**src/rtl/preprocess_pkg.sv**
```systemverilog
// Shared types and helpers for the preprocess DP1 loader: FSM states, default
// geometry and the address bit-reversal used for bit-reversed DP1 loads.
package preprocess_pkg;

    localparam int unsigned PV_DW        = 35;
    localparam int unsigned NUM_COEFF    = 4096;
    localparam int unsigned BITREV_MAX_W = 16;
    localparam int unsigned BR_IW        = $clog2(BITREV_MAX_W);

    typedef enum logic [2:0] {
        ST_IDLE,
        ST_LOAD,
        ST_KICK,
        ST_WAIT,
        ST_UNLOAD,
        ST_DONE
    } state_t;

    // Reverse the low w bits of x; bits at or above w come back as zero.
    function automatic logic [BITREV_MAX_W-1:0] bitrev(input logic [BITREV_MAX_W-1:0] x,
                                                       input int unsigned w);
        logic [BITREV_MAX_W-1:0] r;
        r = '0;
        for (int unsigned i = 0; i < BITREV_MAX_W; i++) begin
            if (i < w) r[BR_IW'(i)] = x[BR_IW'(w - 1 - i)];
        end
        return r;
    endfunction

endpackage

```
**src/rtl/preprocess_rd_fifo.sv**
```systemverilog
// Small synchronous FIFO catching DP1 read data; count feeds the read-credit check.
module preprocess_rd_fifo #(
    parameter int unsigned WIDTH = 35,
    parameter int unsigned DEPTH = 2
) (
    input  logic                       clock,
    input  logic                       reset,
    input  logic                       push,
    input  logic [WIDTH-1:0]           push_data,
    input  logic                       pop,
    output logic                       empty,
    output logic [WIDTH-1:0]           head,
    output logic [$clog2(DEPTH+1)-1:0] count
);

    localparam int unsigned PTR_W = (DEPTH > 1) ? $clog2(DEPTH) : 1;
    localparam int unsigned CNT_W = $clog2(DEPTH + 1);

    logic [WIDTH-1:0] mem [DEPTH];
    logic [PTR_W-1:0] wr_ptr;
    logic [PTR_W-1:0] rd_ptr;

    function automatic logic [PTR_W-1:0] next_ptr(input logic [PTR_W-1:0] p);
        return (p == PTR_W'(DEPTH - 1)) ? '0 : p + PTR_W'(1);
    endfunction

    always_ff @(posedge clock) begin
        if (push) mem[wr_ptr] <= push_data;
    end

    always_ff @(posedge clock or posedge reset) begin
        if (reset) begin
            wr_ptr <= '0;
            rd_ptr <= '0;
            count  <= '0;
        end else begin
            if (push) wr_ptr <= next_ptr(wr_ptr);
            if (pop)  rd_ptr <= next_ptr(rd_ptr);
            if (push && !pop)      count <= count + CNT_W'(1);
            else if (!push && pop) count <= count - CNT_W'(1);
        end
    end

    assign empty = (count == '0);
    assign head  = mem[rd_ptr];

endmodule

```
**src/rtl/preprocess_dp1_loader.sv**
```systemverilog
// Loads a coefficient stream into DP1, kicks the INTT, then streams the
// transformed coefficients back out with credit-based read issue.
module preprocess_dp1_loader #(
    parameter int unsigned DATA_WIDTH = 39,
    parameter int unsigned ADDR_WIDTH = 12,
    parameter int unsigned PV_DW      = preprocess_pkg::PV_DW,
    parameter int unsigned NUM_COEFF  = preprocess_pkg::NUM_COEFF,
    parameter int unsigned BITREV     = 0,
    parameter int unsigned RD_LATENCY = 1
) (
    input  logic                  clock,
    input  logic                  reset,
    input  logic                  i_start,
    output logic                  o_busy,
    output logic                  o_done,
    output logic                  o_err_wide,
    input  logic                  s_valid,
    output logic                  s_ready,
    input  logic [DATA_WIDTH-1:0] s_data,
    output logic                  m_valid,
    input  logic                  m_ready,
    output logic [DATA_WIDTH-1:0] m_data,
    output logic                  o_dp1_wren,
    output logic [ADDR_WIDTH-1:0] o_dp1_wraddr,
    output logic [DATA_WIDTH-1:0] o_dp1_wrdata,
    output logic [ADDR_WIDTH-1:0] o_dp1_rdaddr,
    input  logic [DATA_WIDTH-1:0] i_dp1_rddata,
    output logic                  o_intt_start,
    input  logic                  i_intt_done
);
    import preprocess_pkg::*;

    localparam int unsigned CNT_W  = ADDR_WIDTH + 1;
    localparam int unsigned DEPTH  = RD_LATENCY + 1;
    localparam int unsigned FCNT_W = $clog2(DEPTH + 1);
    localparam logic [CNT_W-1:0] LAST  = CNT_W'(NUM_COEFF - 1);
    localparam logic [CNT_W-1:0] TOTAL = CNT_W'(NUM_COEFF);

    state_t                 state;
    state_t                 state_nxt;
    logic [CNT_W-1:0]       load_cnt;
    logic [CNT_W-1:0]       issue_cnt;
    logic [CNT_W-1:0]       out_cnt;
    logic [RD_LATENCY-1:0]  rd_vld;
    logic                   err_wide;
    logic                   s_beat;
    logic                   issue;
    logic                   pop;
    logic                   fifo_empty;
    logic [FCNT_W-1:0]      fifo_cnt;
    logic [PV_DW-1:0]       fifo_head;
    logic [3:0]             inflight;
    logic [ADDR_WIDTH-1:0]  load_addr;
    logic                   rddata_unused;

    always_ff @(posedge clock or posedge reset) begin
        if (reset) state <= ST_IDLE;
        else       state <= state_nxt;
    end

    always_comb begin
        state_nxt    = state;
        s_ready      = 1'b0;
        o_intt_start = 1'b0;
        o_done       = 1'b0;
        case (state)
            ST_IDLE:   if (i_start) state_nxt = ST_LOAD;
            ST_LOAD: begin
                s_ready = 1'b1;
                if (s_valid && load_cnt == LAST) state_nxt = ST_KICK;
            end
            ST_KICK: begin
                o_intt_start = 1'b1;
                state_nxt    = ST_WAIT;
            end
            ST_WAIT:   if (i_intt_done) state_nxt = ST_UNLOAD;
            ST_UNLOAD: if (pop && out_cnt == LAST) state_nxt = ST_DONE;
            ST_DONE: begin
                o_done    = 1'b1;
                state_nxt = ST_IDLE;
            end
            default:   state_nxt = ST_IDLE;
        endcase
    end

    always_ff @(posedge clock or posedge reset) begin
        if (reset) begin
            load_cnt  <= '0;
            issue_cnt <= '0;
            out_cnt   <= '0;
            err_wide  <= 1'b0;
        end else begin
            if (state == ST_IDLE && i_start) begin
                load_cnt  <= '0;
                issue_cnt <= '0;
                out_cnt   <= '0;
                err_wide  <= 1'b0;
            end
            if (s_beat) begin
                load_cnt <= load_cnt + CNT_W'(1);
                if (|s_data[DATA_WIDTH-1:PV_DW]) err_wide <= 1'b1;
            end
            if (issue) issue_cnt <= issue_cnt + CNT_W'(1);
            if (pop)   out_cnt   <= out_cnt + CNT_W'(1);
        end
    end

    // Valid bits track each issued read until its data appears on i_dp1_rddata.
    always_ff @(posedge clock or posedge reset) begin
        if (reset) rd_vld <= '0;
        else       rd_vld <= RD_LATENCY'({rd_vld, issue});
    end

    // Credit: reads in flight plus buffered words never exceed FIFO depth;
    // a same-cycle pop frees one slot so full rate is kept with m_ready high.
    assign inflight = 4'($countones(rd_vld));
    assign issue    = (state == ST_UNLOAD) && (issue_cnt < TOTAL) &&
                      ((inflight + 4'(fifo_cnt)) < (4'(DEPTH) + 4'(pop)));

    preprocess_rd_fifo #(
        .WIDTH (PV_DW),
        .DEPTH (DEPTH)
    ) u_fifo (
        .clock     (clock),
        .reset     (reset),
        .push      (rd_vld[RD_LATENCY-1]),
        .push_data (i_dp1_rddata[PV_DW-1:0]),
        .pop       (pop),
        .empty     (fifo_empty),
        .head      (fifo_head),
        .count     (fifo_cnt)
    );

    assign rddata_unused = ^i_dp1_rddata[DATA_WIDTH-1:PV_DW];

    assign load_addr = (BITREV != 0)
                     ? ADDR_WIDTH'(bitrev(BITREV_MAX_W'(load_cnt[ADDR_WIDTH-1:0]), ADDR_WIDTH))
                     : load_cnt[ADDR_WIDTH-1:0];

    assign s_beat       = s_valid && s_ready;
    assign o_dp1_wren   = s_beat;
    assign o_dp1_wraddr = s_beat ? load_addr : '0;
    assign o_dp1_wrdata = s_beat ? DATA_WIDTH'(s_data[PV_DW-1:0]) : '0;
    assign o_dp1_rdaddr = issue_cnt[ADDR_WIDTH-1:0];

    assign m_valid    = (state == ST_UNLOAD) && !fifo_empty;
    assign pop        = m_valid && m_ready;
    assign m_data     = m_valid ? DATA_WIDTH'(fifo_head) : '0;
    assign o_busy     = (state != ST_IDLE);
    assign o_err_wide = err_wide;

endmodule

```
**config.mk**
```make
export PLATFORM = asap7
export DESIGN_NAME = preprocess_dp1_loader
export DESIGN_NICKNAME = d
export VERILOG_FILES = /design/src/rtl/preprocess_pkg.sv /design/src/rtl/preprocess_rd_fifo.sv /design/src/rtl/preprocess_dp1_loader.sv
export SDC_FILE = /design/constraint.sdc
export NUM_CORES = 1
export LEC_CHECK = 0
export ABC_AREA = 1
export BUFFER_PORTS_ARGS = -buffer_cell BUFx2_ASAP7_75t_R
export CORE_UTILIZATION = 54
export CORNER = TC
export DETAILED_ROUTE_END_ITERATION = 10
export GPL_ROUTABILITY_DRIVEN = 1
export PLACE_DENSITY = 0.87
export SYNTH_ARGS = -nofsm -noshare
export SYNTH_HDL_FRONTEND = slang
export SYNTH_SLANG_ARGS = --single-unit
```
**constraint.sdc**
```tcl
# times in ps, capacitances in fF
create_clock -name clock -period 330 [get_ports clock]
set_input_delay 16.5 -clock clock [delete_from_list [all_inputs] [get_ports clock]]
set_output_delay 16.5 -clock clock [all_outputs]
set_load 3 [all_outputs]
```
**asap7_excerpts/config.mk**
```make
# Some lines of asap7/config.mk
# A value set with ?= is a default, which the design's own settings replace.
export DONT_USE_CELLS          = *x1p*_ASAP7* *xp*_ASAP7*
export DONT_USE_CELLS          += SDF* ICG*
export MIN_ROUTING_LAYER       ?= M2
export MIN_CLK_ROUTING_LAYER   ?= M4
export MAX_ROUTING_LAYER       ?= M7
```
**asap7_excerpts/tech.lef**
```lef
# Some lines of asap7/lef/asap7_tech_1x_201209.lef
LAYER M1
  TYPE ROUTING ;
  DIRECTION VERTICAL ;
  PITCH 0.036 ;
  WIDTH 0.018 ;
END M1
LAYER M2
  TYPE ROUTING ;
  DIRECTION HORIZONTAL ;
  WIDTH 0.018 ;
  PITCH 0.045 0.036 ;
END M2
LAYER M3
  TYPE ROUTING ;
  DIRECTION VERTICAL ;
  PITCH 0.036 ;
  WIDTH 0.018 ;
END M3
LAYER M4
  TYPE ROUTING ;
  DIRECTION HORIZONTAL ;
  PITCH 0.048 ;
  WIDTH 0.024 ;
END M4
LAYER M5
  TYPE ROUTING ;
  DIRECTION VERTICAL ;
  PITCH 0.048 ;
  WIDTH 0.024 ;
END M5
LAYER M6
  TYPE ROUTING ;
  DIRECTION HORIZONTAL ;
  PITCH 0.064 ;
  WIDTH 0.032 ;
END M6
LAYER M7
  TYPE ROUTING ;
  DIRECTION VERTICAL ;
  PITCH 0.064 ;
  WIDTH 0.032 ;
  TYPE ROUTING ;
  DIRECTION VERTICAL ;
END M7
# Some lines of asap7/lef/asap7sc7p5t_28_R_1x_220121a.lef
SITE asap7sc7p5t
  CLASS CORE ;
  SIZE 0.054 BY 0.270 ;
END asap7sc7p5t
```
**asap7_excerpts/setRC.tcl**
```tcl
# Some lines of asap7/setRC.tcl
# Resistance in kohm and capacitance in fF, per um of wire. Final timing uses extracted values instead.
set_layer_rc -layer M2 -resistance 4.62311E-02 -capacitance 1.84542E-01
set_layer_rc -layer M3 -resistance 3.63251E-02 -capacitance 1.53955E-01
set_layer_rc -layer M4 -resistance 2.03083E-02 -capacitance 1.89434E-01
set_layer_rc -layer M5 -resistance 1.93005E-02 -capacitance 1.71593E-01
set_layer_rc -layer M6 -resistance 1.18619E-02 -capacitance 1.76146E-01
set_layer_rc -layer M7 -resistance 1.25311E-02 -capacitance 1.47030E-01
set_wire_rc -signal -resistance 3.23151E-02 -capacitance 1.73323E-01
set_wire_rc -clock -resistance 5.13971E-02 -capacitance 1.44549E-01
```
**asap7_excerpts/cells.lib**
```liberty
/* Excerpt of the cell library that the flow read, with its values unchanged. Cells: for some kinds
   of gate, the type with the most total area after synthesis (run 1). It also covers part of the
   worst setup path after layout (run 1). Delay tables are given for some arcs of that path. All
   files have the units and conditions of the first. Everything else is left out. */
/* asap7/lib/NLDM/asap7sc7p5t_AO_RVT_TT_nldm_211120.lib.gz */
library (asap7sc7p5t_AO_RVT_TT_nldm_211120) {
  delay_model : table_lookup;
  capacitive_load_unit (1,ff);
  leakage_power_unit : "1pW";
  time_unit : "1ps";
  voltage_unit : "1V";
  nom_temperature : 25;
  nom_voltage : 0.7;
  operating_conditions (PVT_0P7V_25C) {
    process : 1;
    temperature : 25;
    voltage : 0.7;
  }
  cell (AO21x1_ASAP7_75t_R) {
    area : 0.08748;
    leakage_power () {
      value : 121.333;
    }
    pin (Y) {
      direction : output;
      function : "(A1 * A2) + (B)";
      max_capacitance : 46.08;
    }
    pin (A1) {
      direction : input;
      capacitance : 0.556025;
    }
    pin (A2) {
      direction : input;
      capacitance : 0.57002;
    }
    pin (B) {
      direction : input;
      capacitance : 0.570737;
    }
  }
}
/* asap7/lib/NLDM/asap7sc7p5t_INVBUF_RVT_TT_nldm_220122.lib.gz */
library (asap7sc7p5t_INVBUF_RVT_TT_nldm_211120) {
  lu_table_template (delay_template_7x7_x1) {
    variable_1 : input_net_transition;
    variable_2 : total_output_net_capacitance;
  }
  cell (BUFx12f_ASAP7_75t_R) {
    area : 0.26244;
    pin (Y) {
      direction : output;
      function : "A";
      max_capacitance : 368.64;
      timing () {
        related_pin : "A";
        timing_sense : positive_unate;
        timing_type : combinational;
        cell_fall (delay_template_7x7_x1) {
          index_1 ("5, 10, 20, 40, 80, 160, 320");
          index_2 ("5.76, 11.52, 23.04, 46.08, 92.16, 184.32, 368.64");
          values ( \
            "16.2531, 18.6136, 22.5512, 29.5339, 42.7988, 68.9533, 121.104", \
            "18.1214, 20.4883, 24.4453, 31.4325, 44.7167, 70.8636, 122.995", \
            "21.6225, 23.9807, 27.9103, 34.9016, 48.1752, 74.3416, 126.496", \
            "27.5888, 30.0249, 34.0631, 41.1239, 54.4568, 80.5981, 132.747", \
            "35.7581, 38.3931, 42.6129, 49.87, 63.2443, 89.4197, 141.538", \
            "46.9161, 49.8208, 54.4359, 61.9201, 75.4442, 101.596, 153.748", \
            "62.2664, 65.6266, 70.7808, 78.7848, 92.6449, 118.666, 170.649" \
          );
        }
      }
    }
    pin (A) {
      direction : input;
      capacitance : 2.34288;
    }
  }
}
/* asap7/lib/NLDM/asap7sc7p5t_SEQ_RVT_TT_nldm_220123.lib */
library (asap7sc7p5t_SEQ_RVT_TT_nldm_220123) {
  lu_table_template (delay_template_7x7) {
    variable_1 : input_net_transition;
    variable_2 : total_output_net_capacitance;
  }
  cell (DFFASRHQNx1_ASAP7_75t_R) {
    area : 0.37908;
    pin (QN) {
      direction : output;
      function : "IQN";
      max_capacitance : 46.08;
      timing () {
        related_pin : "CLK";
        timing_sense : non_unate;
        timing_type : rising_edge;
        cell_fall (delay_template_7x7) {
          index_1 ("5, 10, 20, 40, 80, 160, 320");
          index_2 ("0.72, 1.44, 2.88, 5.76, 11.52, 23.04, 46.08");
          values ( \
            "52.3163, 58.133, 67.2161, 80.6453, 102.26, 141.037, 216.121", \
            "54.0278, 59.8579, 68.9454, 82.3745, 103.994, 142.767, 217.848", \
            "57.3852, 63.2169, 72.3062, 85.7377, 107.359, 146.133, 221.215", \
            "63.0432, 68.8819, 77.9739, 91.4094, 113.046, 151.79, 226.828", \
            "71.2421, 77.1001, 86.1947, 99.6339, 121.274, 160.028, 235.072", \
            "82.509, 88.3227, 97.4044, 110.844, 132.466, 171.227, 246.26", \
            "97.6352, 103.419, 112.47, 125.896, 147.549, 186.348, 261.403" \
          );
        }
      }
    }
    pin (CLK) {
      direction : input;
      capacitance : 0.462899;
    }
    pin (D) {
      direction : input;
      capacitance : 0.561679;
    }
    pin (RESETN) {
      direction : input;
      capacitance : 0.73979;
    }
    pin (SETN) {
      direction : input;
      capacitance : 1.07945;
    }
    ff (IQN,IQNN) {
      clear : "!SETN";
      clocked_on : "CLK";
      next_state : "!D";
      preset : "!RESETN";
    }
  }
  cell (DFFHQNx1_ASAP7_75t_R) {
    area : 0.2916;
    leakage_power () {
      value : 229.737;
    }
    pin (QN) {
      direction : output;
      function : "IQN";
      max_capacitance : 46.08;
    }
    pin (CLK) {
      direction : input;
      capacitance : 0.474736;
    }
    pin (D) {
      direction : input;
      capacitance : 0.558822;
    }
    ff (IQN,IQNN) {
      clocked_on : "CLK";
      next_state : "!D";
    }
  }
}
/* asap7/lib/NLDM/asap7sc7p5t_SIMPLE_RVT_TT_nldm_211120.lib.gz */
library (asap7sc7p5t_SIMPLE_RVT_TT_nldm_211120) {
  lu_table_template (delay_template_7x7_x1) {
    variable_1 : input_net_transition;
    variable_2 : total_output_net_capacitance;
  }
  cell (AND3x1_ASAP7_75t_R) {
    area : 0.08748;
    leakage_power () {
      value : 100.76;
    }
    pin (Y) {
      direction : output;
      function : "(A * B * C)";
      max_capacitance : 46.08;
    }
    pin (A) {
      direction : input;
      capacitance : 0.589755;
    }
    pin (B) {
      direction : input;
      capacitance : 0.553015;
    }
    pin (C) {
      direction : input;
      capacitance : 0.55229;
    }
  }
  cell (NOR2x1_ASAP7_75t_R) {
    area : 0.08748;
    leakage_power () {
      value : 82.0628;
    }
    pin (Y) {
      direction : output;
      function : "(!A * !B)";
      max_capacitance : 46.08;
    }
    pin (A) {
      direction : input;
      capacitance : 1.00136;
    }
    pin (B) {
      direction : input;
      capacitance : 1.01718;
    }
  }
  cell (NOR2x2_ASAP7_75t_R) {
    area : 0.1458;
    pin (Y) {
      direction : output;
      function : "(!A * !B)";
      max_capacitance : 92.16;
      timing () {
        related_pin : "A";
        timing_sense : negative_unate;
        timing_type : combinational;
        cell_fall (delay_template_7x7_x1) {
          index_1 ("5, 10, 20, 40, 80, 160, 320");
          index_2 ("1.44, 2.88, 5.76, 11.52, 23.04, 46.08, 92.16");
          values ( \
            "8.76278, 11.2455, 16.0231, 25.4734, 44.2764, 81.7924, 156.787", \
            "10.4477, 12.9059, 17.7242, 27.2258, 45.9804, 83.4659, 158.431", \
            "13.5865, 16.426, 21.2654, 30.7164, 49.3939, 86.9304, 161.945", \
            "18.053, 21.9103, 27.9938, 37.7915, 56.8479, 94.0475, 168.771", \
            "24.284, 29.2631, 37.7358, 50.7992, 71.1425, 108.77, 183.167", \
            "32.8852, 39.7277, 51.1371, 69.0059, 96.1744, 137.75, 212.391", \
            "44.9719, 53.9471, 69.1675, 93.7369, 130.099, 186.405, 269.296" \
          );
        }
      }
    }
    pin (A) {
      direction : input;
      capacitance : 1.93079;
    }
    pin (B) {
      direction : input;
      capacitance : 2.05083;
    }
  }
}
```
==> The excerpt's cells in the synthesized netlist (run 1) <==
{ "synth_cell_usage": {"columns": ["cell", "count", "area_um2"], "rows": [
  ["DFFHQNx1", 70, 20.412],
  ["DFFASRHQNx1", 48, 18.196],
  ["AO21x1", 119, 10.410],
  ["NOR2x1", 114, 9.973],
  ["AND3x1", 74, 6.474],
  ["NOR2x2", 2, 0.292],
  ["BUFx12f", 1, 0.262],
  ["other types (27)", 338, 28.737],
  ["all cells", 766, 94.755]
]} }

==> Cell delays on the worst setup path of the routed design (run 1) <==
Loads are pin plus wire capacitance. Wire resistance can move a delay away from a plain table lookup.
{ "layout_path_start": {"path_type": "reg-to-output", "launch_clock_arrival_ps": 82.0} }
{ "layout_arcs": {"columns": ["cell", "pins", "edges", "wire_delay_in_ps", "in_slew_ps", "fanout", "output_load_fF", "cell_delay_ps", "out_arrival_ps"], "rows": [
  ["DFFASRHQNx1", "CLK to QN", "rise to fall", 0.0, 14.6, 3, 2.70, 69.3, 151.3],
  ["BUFx3", "A to Y", "fall to fall", 0.1, 37.2, 2, 3.72, 30.6, 182.0],
  ["NAND3x2", "A to Y", "fall to rise", 0.4, 14.3, 2, 2.84, 16.2, 198.6],
  ["NOR2x2", "A to Y", "rise to fall", 0.3, 25.2, 2, 3.20, 18.3, 217.3],
  ["BUFx12f", "A to Y", "fall to fall", 0.3, 19.3, 36, 29.03, 24.7, 242.2],
  ["AND2x2", "B to Y", "fall to fall", 10.6, 41.1, 1, 0.56, 29.1, 281.9],
  ["BUFx2", "A to Y", "fall to fall", 0.0, 8.0, 1, 3.32, 23.2, 305.1]
]} }
{ "layout_path_end": {"arrival_ps": 305.5, "required_time_ps": 313.5, "path_slack_ps": 8.0} }

==> results of run 1 <==
power by group:
part | total (mW) | internal, mW | switching [mW]
Combinational | 0.691 | 0.327 | 0.363
Sequential | 0.568 | 0.499 | 0.0688
Clock | 0.527 | 0.341 | 0.186
Total | 1.79 | 1.17 | 0.618
per-stage QoR:
stage	setup slack (ps)	hold WS [ps]	instances	TNS (ps)	area [µm²]
after detailed placement	12.7	43.1	1044	0	109
after global routing	-2.51	0.103	1211	-8.41	126
final	8.02	0.811	1211	0	126
after global placement	17.6	43.0	1044	0	109
after floorplan	37.5	24.7	820	0	97.1
after CTS	2.00	0.184	1205	0	125
worst max-delay path, cell delays in order (launching register included):
cell and delay, ps:
DFFASRHQNx1 69, BUFx3 31, NAND3x2 16, NOR2x2 18
BUFx12f 25, AND2x2 29, BUFx2 23
worst min path at each step:
stage	from	end	slack, ps	cells after the start
3_3_place_gp	i_dp1_rddata[34]	u_fifo.mem[1][34]	43	2
4_1_cts	reset	state[1]	0.2	3
3_5_place_dp	i_dp1_rddata[9]	u_fifo.mem[1][9]	43	2
6_report	reset	issue_cnt[11]	0.8	3
5_1_grt	i_dp1_rddata[24]	u_fifo.mem[0][24]	0.1	5
2_1_floorplan	i_dp1_rddata[29]	u_fifo.mem[1][29]	25	1
area by class of cell:
cell class	instances	area (µm²)	share of cell area (%)
Tap cell	96	2.80	2.23
Clock buffer	24	5.22	4.15
Sequential cell	118	38.6	30.7
Tie cell	56	2.45	1.95
Inverter	96	4.33	3.44
Clock inverter	8	0.642	0.510
Timing Repair Buffer	327	24.7	19.6
Multi-Input combinational cell	486	47.0	37.4
layout by cell type (no fill, tap or decap), types with 6 or more instances in the layout:
cell         instances
AND2x2              40
AND3x1              74
AO21x1             119
AO32x1              10
AOI21x1             10
BUFx10              18
BUFx2              300
BUFx3               22
DFFASRHQNx1         48
DFFHQNx1            70
INVx1               90
INVx3                7
NAND2x1             40
NOR2x1             114
NOR3x1               6
OA21x2               8
OAI21x1             20
TIEHIx1             48
TIELOx1              8
XOR2x2              15
logic make-up (layout without fill, tap and decap cells):
logic type,after synthesis,after routing,share of synthesized area (%)
buffers and inverters,160,455,9.79
flip-flops,118,118,40.7
XOR/XNOR,15,15,2.54
AO/OA/AOI/OAI,171,171,17.4
other,2,56,0.0923
AND/OR/NAND/NOR,300,300,29.5
layer usage:
metal	wire length [µm]	GRT usage [%]	part of all wire (%)
M7	0	0	0
M6	0	0	0
M5	61	2.81	2.9
M4	316	5.62	15
M3	1010	22.5	49
M2	690	22.9	33
flip-flops by register name (all words and copies together), names as in the netlist:
name / count
out_cnt: 13
u_fifo.count: 2
rd_vld: 1
load_cnt: 13
u_fifo.rd_ptr: 1
state: 3
issue_cnt: 13
u_fifo.wr_ptr: 1
o_err_wide: 1
u_fifo.mem: 70
repair_timing:
item	CTS	global route
gates cloned	1	0
setup buffers	10	4
pin swaps	2	0
hold endpoints to repair	127	2
resized for setup	11	4
setup endpoints to repair	84	69
hold buffers	118	2
==> results.ini, run 1 <==
[critical_path]
crit_type=register to output pin
cp_max_fo=36
crit_path_end=m_data[0]
crit_start=state[0]
r2r-end=issue_cnt[6]
arrival_ps=305
critical_path.endpoint_type=output pin
cp.required_ps=314
reg2reg_from=state[2]
rr_worst_depth=9
r2r_slack_ps=10
start_kind=register

[floorplan]
rows=48
dieHeight_um=15.2
core-area_um2=171
dieArea_um2=232
start_util_pct=55.5
die_x_um=15.2
pin_count=193

[clock_network]
cts_buffer_depth=2
cts_tree=done
insertion_delay_ps=82
cts_root_buf=BUFx4
h-tree-depth=4
cts_buffers=17
tritoncts_num_sinks=118
clk_pin_slew_ps=15

[power]
p_total_mw=1.79
cellPowerDensity_nw_per_um2=14200
p_leak_nw=116
peakVddDrop_uv=4410

[route]
post_drt_wl_per_cell_um=1.72
antenna_left=0
drt-initial-drc-count=181
via_count=7772
wl_um=2080
drc=0
via_per_inst=6.42
dr.pass1.iters=4

[grt]
grt.total_usage_pct=11.0
grt_pass1_vias=7466
grt_pass1_wl_um=3370
grt_max_degree=59
overflow=0

[sta]
rsz0062_at_grt=true
fin_crit_ps=322
worst_clock_skew_ps=4.87
slew-limit-headroom_pct=34.7
tightestPinTransition_ps=209
finalHoldViolations=0
max_freq_mhz=3110
drv_slew=0
period_share_pct=97.6
setup_violations=0

[synthesis]
ys_ff_latch=118
ys_seq_area_share_pct=40.7
ys_warn_count=1
syn_area_um2=94.8
synth_ff_type=DFFHQNx1
synth_commonest_cells=AO21x1, NOR2x1, INVx1
async_reset_ff_share_pct=40.7
synth_area_leaders=DFFHQNx1, DFFASRHQNx1, AO21x1
synth_cell_types=34
synthCells=766
synth_top_area_share_pct=21.5
yosysTopAreaCell=DFFHQNx1
syn_area_per_cell_um2=0.124
synth.most_common_cell=AO21x1

[finish]
fillers=739
diodes=0
synthToLayoutAreaGrowth_pct=32.7
nNetsFinal=1186
final_core_util_pct=73.7
drive_gt1_share_pct=39.6

[placement]
io_buffers=180
hpwl_um=1320
globalplace.congestion=0.603

[worst_hold_path]
hp-class=input pin to asynchronous set/reset pin

[status]
status=complete, no violations

[job]
drv_cap=0

Note: power is estimated with default switching activity, not from simulation.
==> run 2: changes to the inputs <==
Settings changed: SETUP_SLACK_MARGIN set to 30.0.
==> run 2 against run 1 <==
Effect of this change:
- the run now ends with hold timing unresolved
- count of clock-buffer cells in the layout is the same
- maximum frequency grew 0.83%
- design area grew 2.9%
- cell count grew 1.4%
- sequential share of layout area shrank 0.87 points
- clock power is essentially flat
- utilization grew 2.2 points
- flip-flop and latch count is the same
- combinational power grew 8.0%
- clock skew grew 0.37 ps
- routed wire length grew 8.8%
- critical path type unchanged
- largest cell class unchanged
==> results.ini, run 2 (synthesis results as in run 1) <==
[status]
status=finished with violations
violations=hold timing

[floorplan]
dieArea_um2=232
dieHeight_um=15.2
core-area_um2=171
pin_count=193
start_util_pct=55.5
die_x_um=15.2
rows=48

[sta]
whs_ps=-0.883
worst_clock_skew_ps=5.23
tightestPinTransition_ps=214
slew-limit-headroom_pct=33.1
rsz0062_at_grt=true
finalHoldViolations=4
max_freq_mhz=3130
drv_slew=0
fin_crit_ps=319
setup_violations=0
period_share_pct=96.8
setup_tns_ps=0

[finish]
top_register=u_fifo.mem
final_core_util_pct=75.8
design_area_um2=129
layout_common_cells=BUFx2, AO21x1, NOR2x1, INVx1, AND3x1
largest_register_ffs=70
diodes=0
layout_commonest_cell=BUFx2
nNetsFinal=1203
synthToLayoutAreaGrowth_pct=36.6
fillers=676
drive_gt1_share_pct=42.3

[grt]
grt_busiest_layer=M2
grt_pass1_vias=7481
gr-usage-m2_pct=23.2
gr-usage-m3_pct=22.6
grt.total_usage_pct=11.1
grt_pass1_wl_um=3400
grt.m4_usage_pct=5.69
grt_max_degree=59
overflow=0

[route]
post_drt_wl_per_cell_um=1.84
antenna_left=0
dr.pass1.iters=4
via_per_inst=6.53
drc=0
drt-initial-drc-count=201
via_count=8016
wl_um=2260

[clock_network]
tritoncts_num_sinks=118
h-tree-depth=4
insertion_delay_ps=83
cts_tree=done
cts_buffer_depth=2
cts_root_buf=BUFx4
cts_buffers=17
clk_pin_slew_ps=15

[critical_path]
cp.required_ps=314
r2r-end=issue_cnt[10]
crit_type=register to output pin
crit_start=state[2]
rr_worst_depth=11
reg2reg_from=state[0]
cp_max_fo=8
critical_path.endpoint_type=output pin
start_kind=register
arrival_ps=303
crit_path_end=o_dp1_wraddr[0]
r2r_slack_ps=12

[power]
p_leak_nw=124
p_total_mw=1.85
peakVddDrop_uv=4650
cellPowerDensity_nw_per_um2=14300

[placement]
placed_cell_area_um2=109
globalplace.congestion=0.603
io_buffers=180
hpwl_um=1320

[worst_hold_path]
hp-class=input pin to asynchronous set/reset pin

[job]
drv_cap=0

run 2: worst max-delay path, stage by stage (launching register included):
cell and delay (ps):
DFFASRHQNx1 68, BUFx3 28, AND3x4 29, NAND2x2 24, BUFx12f 30, NOR2x2 14
BUFx6f 22
run 2: cell type report:
type	instances	area, µm²	share of cell area (%)
clock inverter	8	0.642	0.496
timing repair buffer	343	27.4	21.1
timing repair inverter	1	0.0583	0.0451
clock buffer	24	5.22	4.03
multi-input combinational	486	47.8	37.0
sequential	118	38.6	29.8
inverter	96	4.46	3.45
tap	96	2.80	2.16
tie	56	2.45	1.89
run 2: layer usage:
| metal | vias up | wire length (µm) |
|---|---|---|
| M2 | 4156 | 734 |
| M1 | 3092 | - |
| M5 | 0 | 71 |
| M6 | 0 | 0 |
| M4 | 87 | 333 |
| M3 | 681 | 1120 |
| M7 | - | 0 |
run 2: how the worst min path moves through the flow:
stage | from | end | slack, ps | cells after the start
floorplan | i_dp1_rddata[29] | u_fifo.mem[1][29] | 25 | 1
global placement | i_dp1_rddata[34] | u_fifo.mem[1][34] | 43 | 2
detailed placement | i_dp1_rddata[9] | u_fifo.mem[1][9] | 43 | 2
CTS | reset | state[1] | 0.2 | 3
global route | reset | state[0] | -0.3 | 3
finish | reset | state[1] | -0.9 | 3
run 2: repair_timing:
action	in CTS	in global routing
setup buffers	16	13
pin swaps	6	7
resized for setup	37	37
hold endpoints to repair	130	3
gates cloned	1	1
hold buffers	118	3
setup endpoints to repair	99	105
run 2: where the power goes:
part	switching (mW)	leakage [nW]	total [mW]	internal [mW]
clock	0.188	8.59	0.529	0.341
sequential	0.0712	22.9	0.570	0.499
combinational	0.386	92.1	0.746	0.360
total	0.646	124	1.85	1.20
run 2: through the flow:
stage	setup WS (ps)	instances
2_1_floorplan	37.5	820
3_3_place_gp	17.6	1044
3_5_place_dp	12.7	1044
4_1_cts	14.7	1211
5_1_grt	1.18	1228
6_report	10.7	1228
==> run 3: changes to the inputs <==
Settings changed: CELL_PAD_IN_SITES_DETAIL_PLACEMENT set to 1, CELL_PAD_IN_SITES_GLOBAL_PLACEMENT set to 2, CORE_UTILIZATION 54 to 34, SYNTH_HIERARCHICAL set to 1, SYNTH_MINIMUM_KEEP_SIZE set to 0.
==> run 3 against run 2 <==
Effect of this change:
- the flow now finishes without violations
- design area is 6.2% higher
- combinational power is 54% higher
- synthesized area is 1.7% higher
- sequential power is 30% higher
- total power is 31% higher
- non-clock buffer count is 57 higher
- worst hold slack better by 8.3 ps
- critical path type unchanged
- highest routed layer unchanged
==> results.ini, run 3 <==
[status]
status=complete, no violations

[sta]
setup_violations=0
setup_slack_ps=7.86
rsz0062_at_grt=true
fin_crit_ps=322
max_freq_mhz=3100
drv_slew=0
finalHoldViolations=0
slew-limit-headroom_pct=36.1
tightestPinTransition_ps=204
worst_clock_skew_ps=4.97
period_share_pct=97.6

[clock_network]
clk_pin_slew_ps=17
tritoncts_num_sinks=118
cts_buffer_depth=2
cts_buffers=17
cts_root_buf=BUFx4
insertion_delay_ps=84
cts_tree=done
h-tree-depth=4

[route]
via_per_inst=6.04
drt-initial-drc-count=109
via_count=7972
post_drt_wl_per_cell_um=1.85
drc=0
dr.pass1.iters=4
antenna_left=0
wl_um=2440

[finish]
layout_common_cells=BUFx2, NOR2x1, INVx1, AND3x1, BUFx3
multiInputGateArea_um2=48.9
diodes=0
seq_area_um2=38.6
layout_commonest_cell=BUFx2
design_area_um2=137
fin_cells=1320
top_register=u_fifo/mem
drive_gt1_share_pct=47.8
final_core_util_pct=48.9
fillers=1983
nNetsFinal=1267
synthToLayoutAreaGrowth_pct=42.7
largest_register_ffs=70

[job]
drv_cap=0

[synthesis]
synthCells=770
ys_seq_area_share_pct=40.1
synth_cell_types=37
ys_warn_count=33
synth_area_leaders=DFFHQNx1, DFFASRHQNx1, NOR2x1
yosysTopAreaCell=DFFHQNx1
synth_commonest_cells=NOR2x1, INVx1, AND3x1
syn_area_um2=96.3
syn_area_per_cell_um2=0.125
async_reset_ff_share_pct=40.7
synth_top_area_share_pct=21.2
synth.most_common_cell=NOR2x1
ys_ff_latch=118
synth_ff_type=DFFHQNx1

[placement]
globalplace.congestion=0.522
dp_cells=1087
io_buffers=180
place_ws_ps=7.76
hpwl_um=1490
placed_cell_area_um2=112

[power]
p_comb_share_pct=47.4
power.share.clock_pct=22.2
p_int_mw=1.55
p_sw_share_pct=36.0
p_leak_nw=129
power.switching_uw=874
cellPowerDensity_nw_per_um2=17600
seq_power_share_pct=30.4
peakVddDrop_uv=6800

[floorplan]
die_x_um=18.8
dieHeight_um=18.8
core-area_um2=281
dieArea_um2=355
pin_count=193
rows=62
start_util_pct=34.3

[critical_path]
critical_path.endpoint_type=output pin
start_kind=register
arrival_ps=306
cp.required_ps=314
cp_max_fo=6
crit_type=register to output pin
r2r_slack_ps=8

[worst_hold_path]
hp-class=input pin to register

[grt]
overflow=0
grt_pass1_vias=7879
grt_pass1_wl_um=3860
grt_max_degree=45
grt.total_usage_pct=8.32

## run 3: area by class of cell
cell class / count / share of cell area [%]
Multi-Input combinational cell: 491 / 35.6
Tie cell: 56 / 1.78
Inverter: 99 / 3.30
Sequential cell: 118 / 28.1
Clock inverter: 10 / 0.689
Clock buffer: 22 / 3.61
Tap cell: 124 / 2.63
Timing Repair Buffer: 400 / 24.4
## run 3: routing by layer
metal / up-vias / GRT usage (%) / wire length (µm)
M7: - / 0 / 0
M6: 0 / 0 / 0
M5: 0 / 2.71 / 82
M4: 95 / 2.28 / 145
M3: 344 / 17.1 / 1220
M2: 4308 / 18.4 / 997
M1: 3225 / - / -
## run 3: stage by stage
step,total power [mW],hold WS (ps),setup TNS [ps]
CTS,2.40,0.287,0
finish,2.43,7.45,0
global placement,1.65,25.6,0
detailed placement,1.66,26.1,0
floorplan,1.53,3.95,0
global route,2.51,1.16,-232
## run 3: critical path, stage by stage (launching register included)
cell and delay (ps):
DFFASRHQNx1 76, INVx1 23, AND3x4 33, NAND2x2 24, BUFx6f 28, NOR2x2 12
BUFx6f 22
## run 3: path summary, 6_finish.rpt
kind / start / endpoint / depth (start not counted)
max: state[0] / o_dp1_wraddr[0] / 6
min: i_dp1_rddata[32] / u_fifo/mem[0][32] / 5
max reg2reg: state[0] / issue_cnt[7] / 12
min reg2reg: issue_cnt[12] / issue_cnt[12] / 1
max in group asynchronous: reset / o_err_wide / 6
min in group asynchronous: reset / u_fifo/wr_ptr / 7
## run 3: power groups by stage
stage	logic [mW]	clock network, mW	registers (mW)
2_1_floorplan	0.786	0	0.742
3_3_place_gp	0.900	0	0.747
3_5_place_dp	0.907	0	0.750
4_1_cts	1.12	0.545	0.737
5_1_grt	1.20	0.561	0.748
6_report	1.15	0.538	0.739
## run 3: cells by family (layout without fill, tap and decap cells)
family | after synthesis | count (layout) | share of synthesized area, %
and+or+nand+nor | 301 | 303 | 28.5
AOI/OAI and AO/OA | 174 | 174 | 18.6
buffers and inverters | 160 | 531 | 10.3
DFF | 118 | 118 | 40.1
xor gates and xnor gates | 14 | 14 | 2.33
other | 3 | 56 | 0.136
## run 3: what timing repair did
action / CTS / global route
hold endpoints to repair: 125 / 1
gates cloned: 6 / 1
pin swaps: 5 / 35
hold buffers: 156 / 1
setup buffers: 23 / 14
endpoints found under the setup margin: 96 / 113
gates resized for setup: 74 / 52
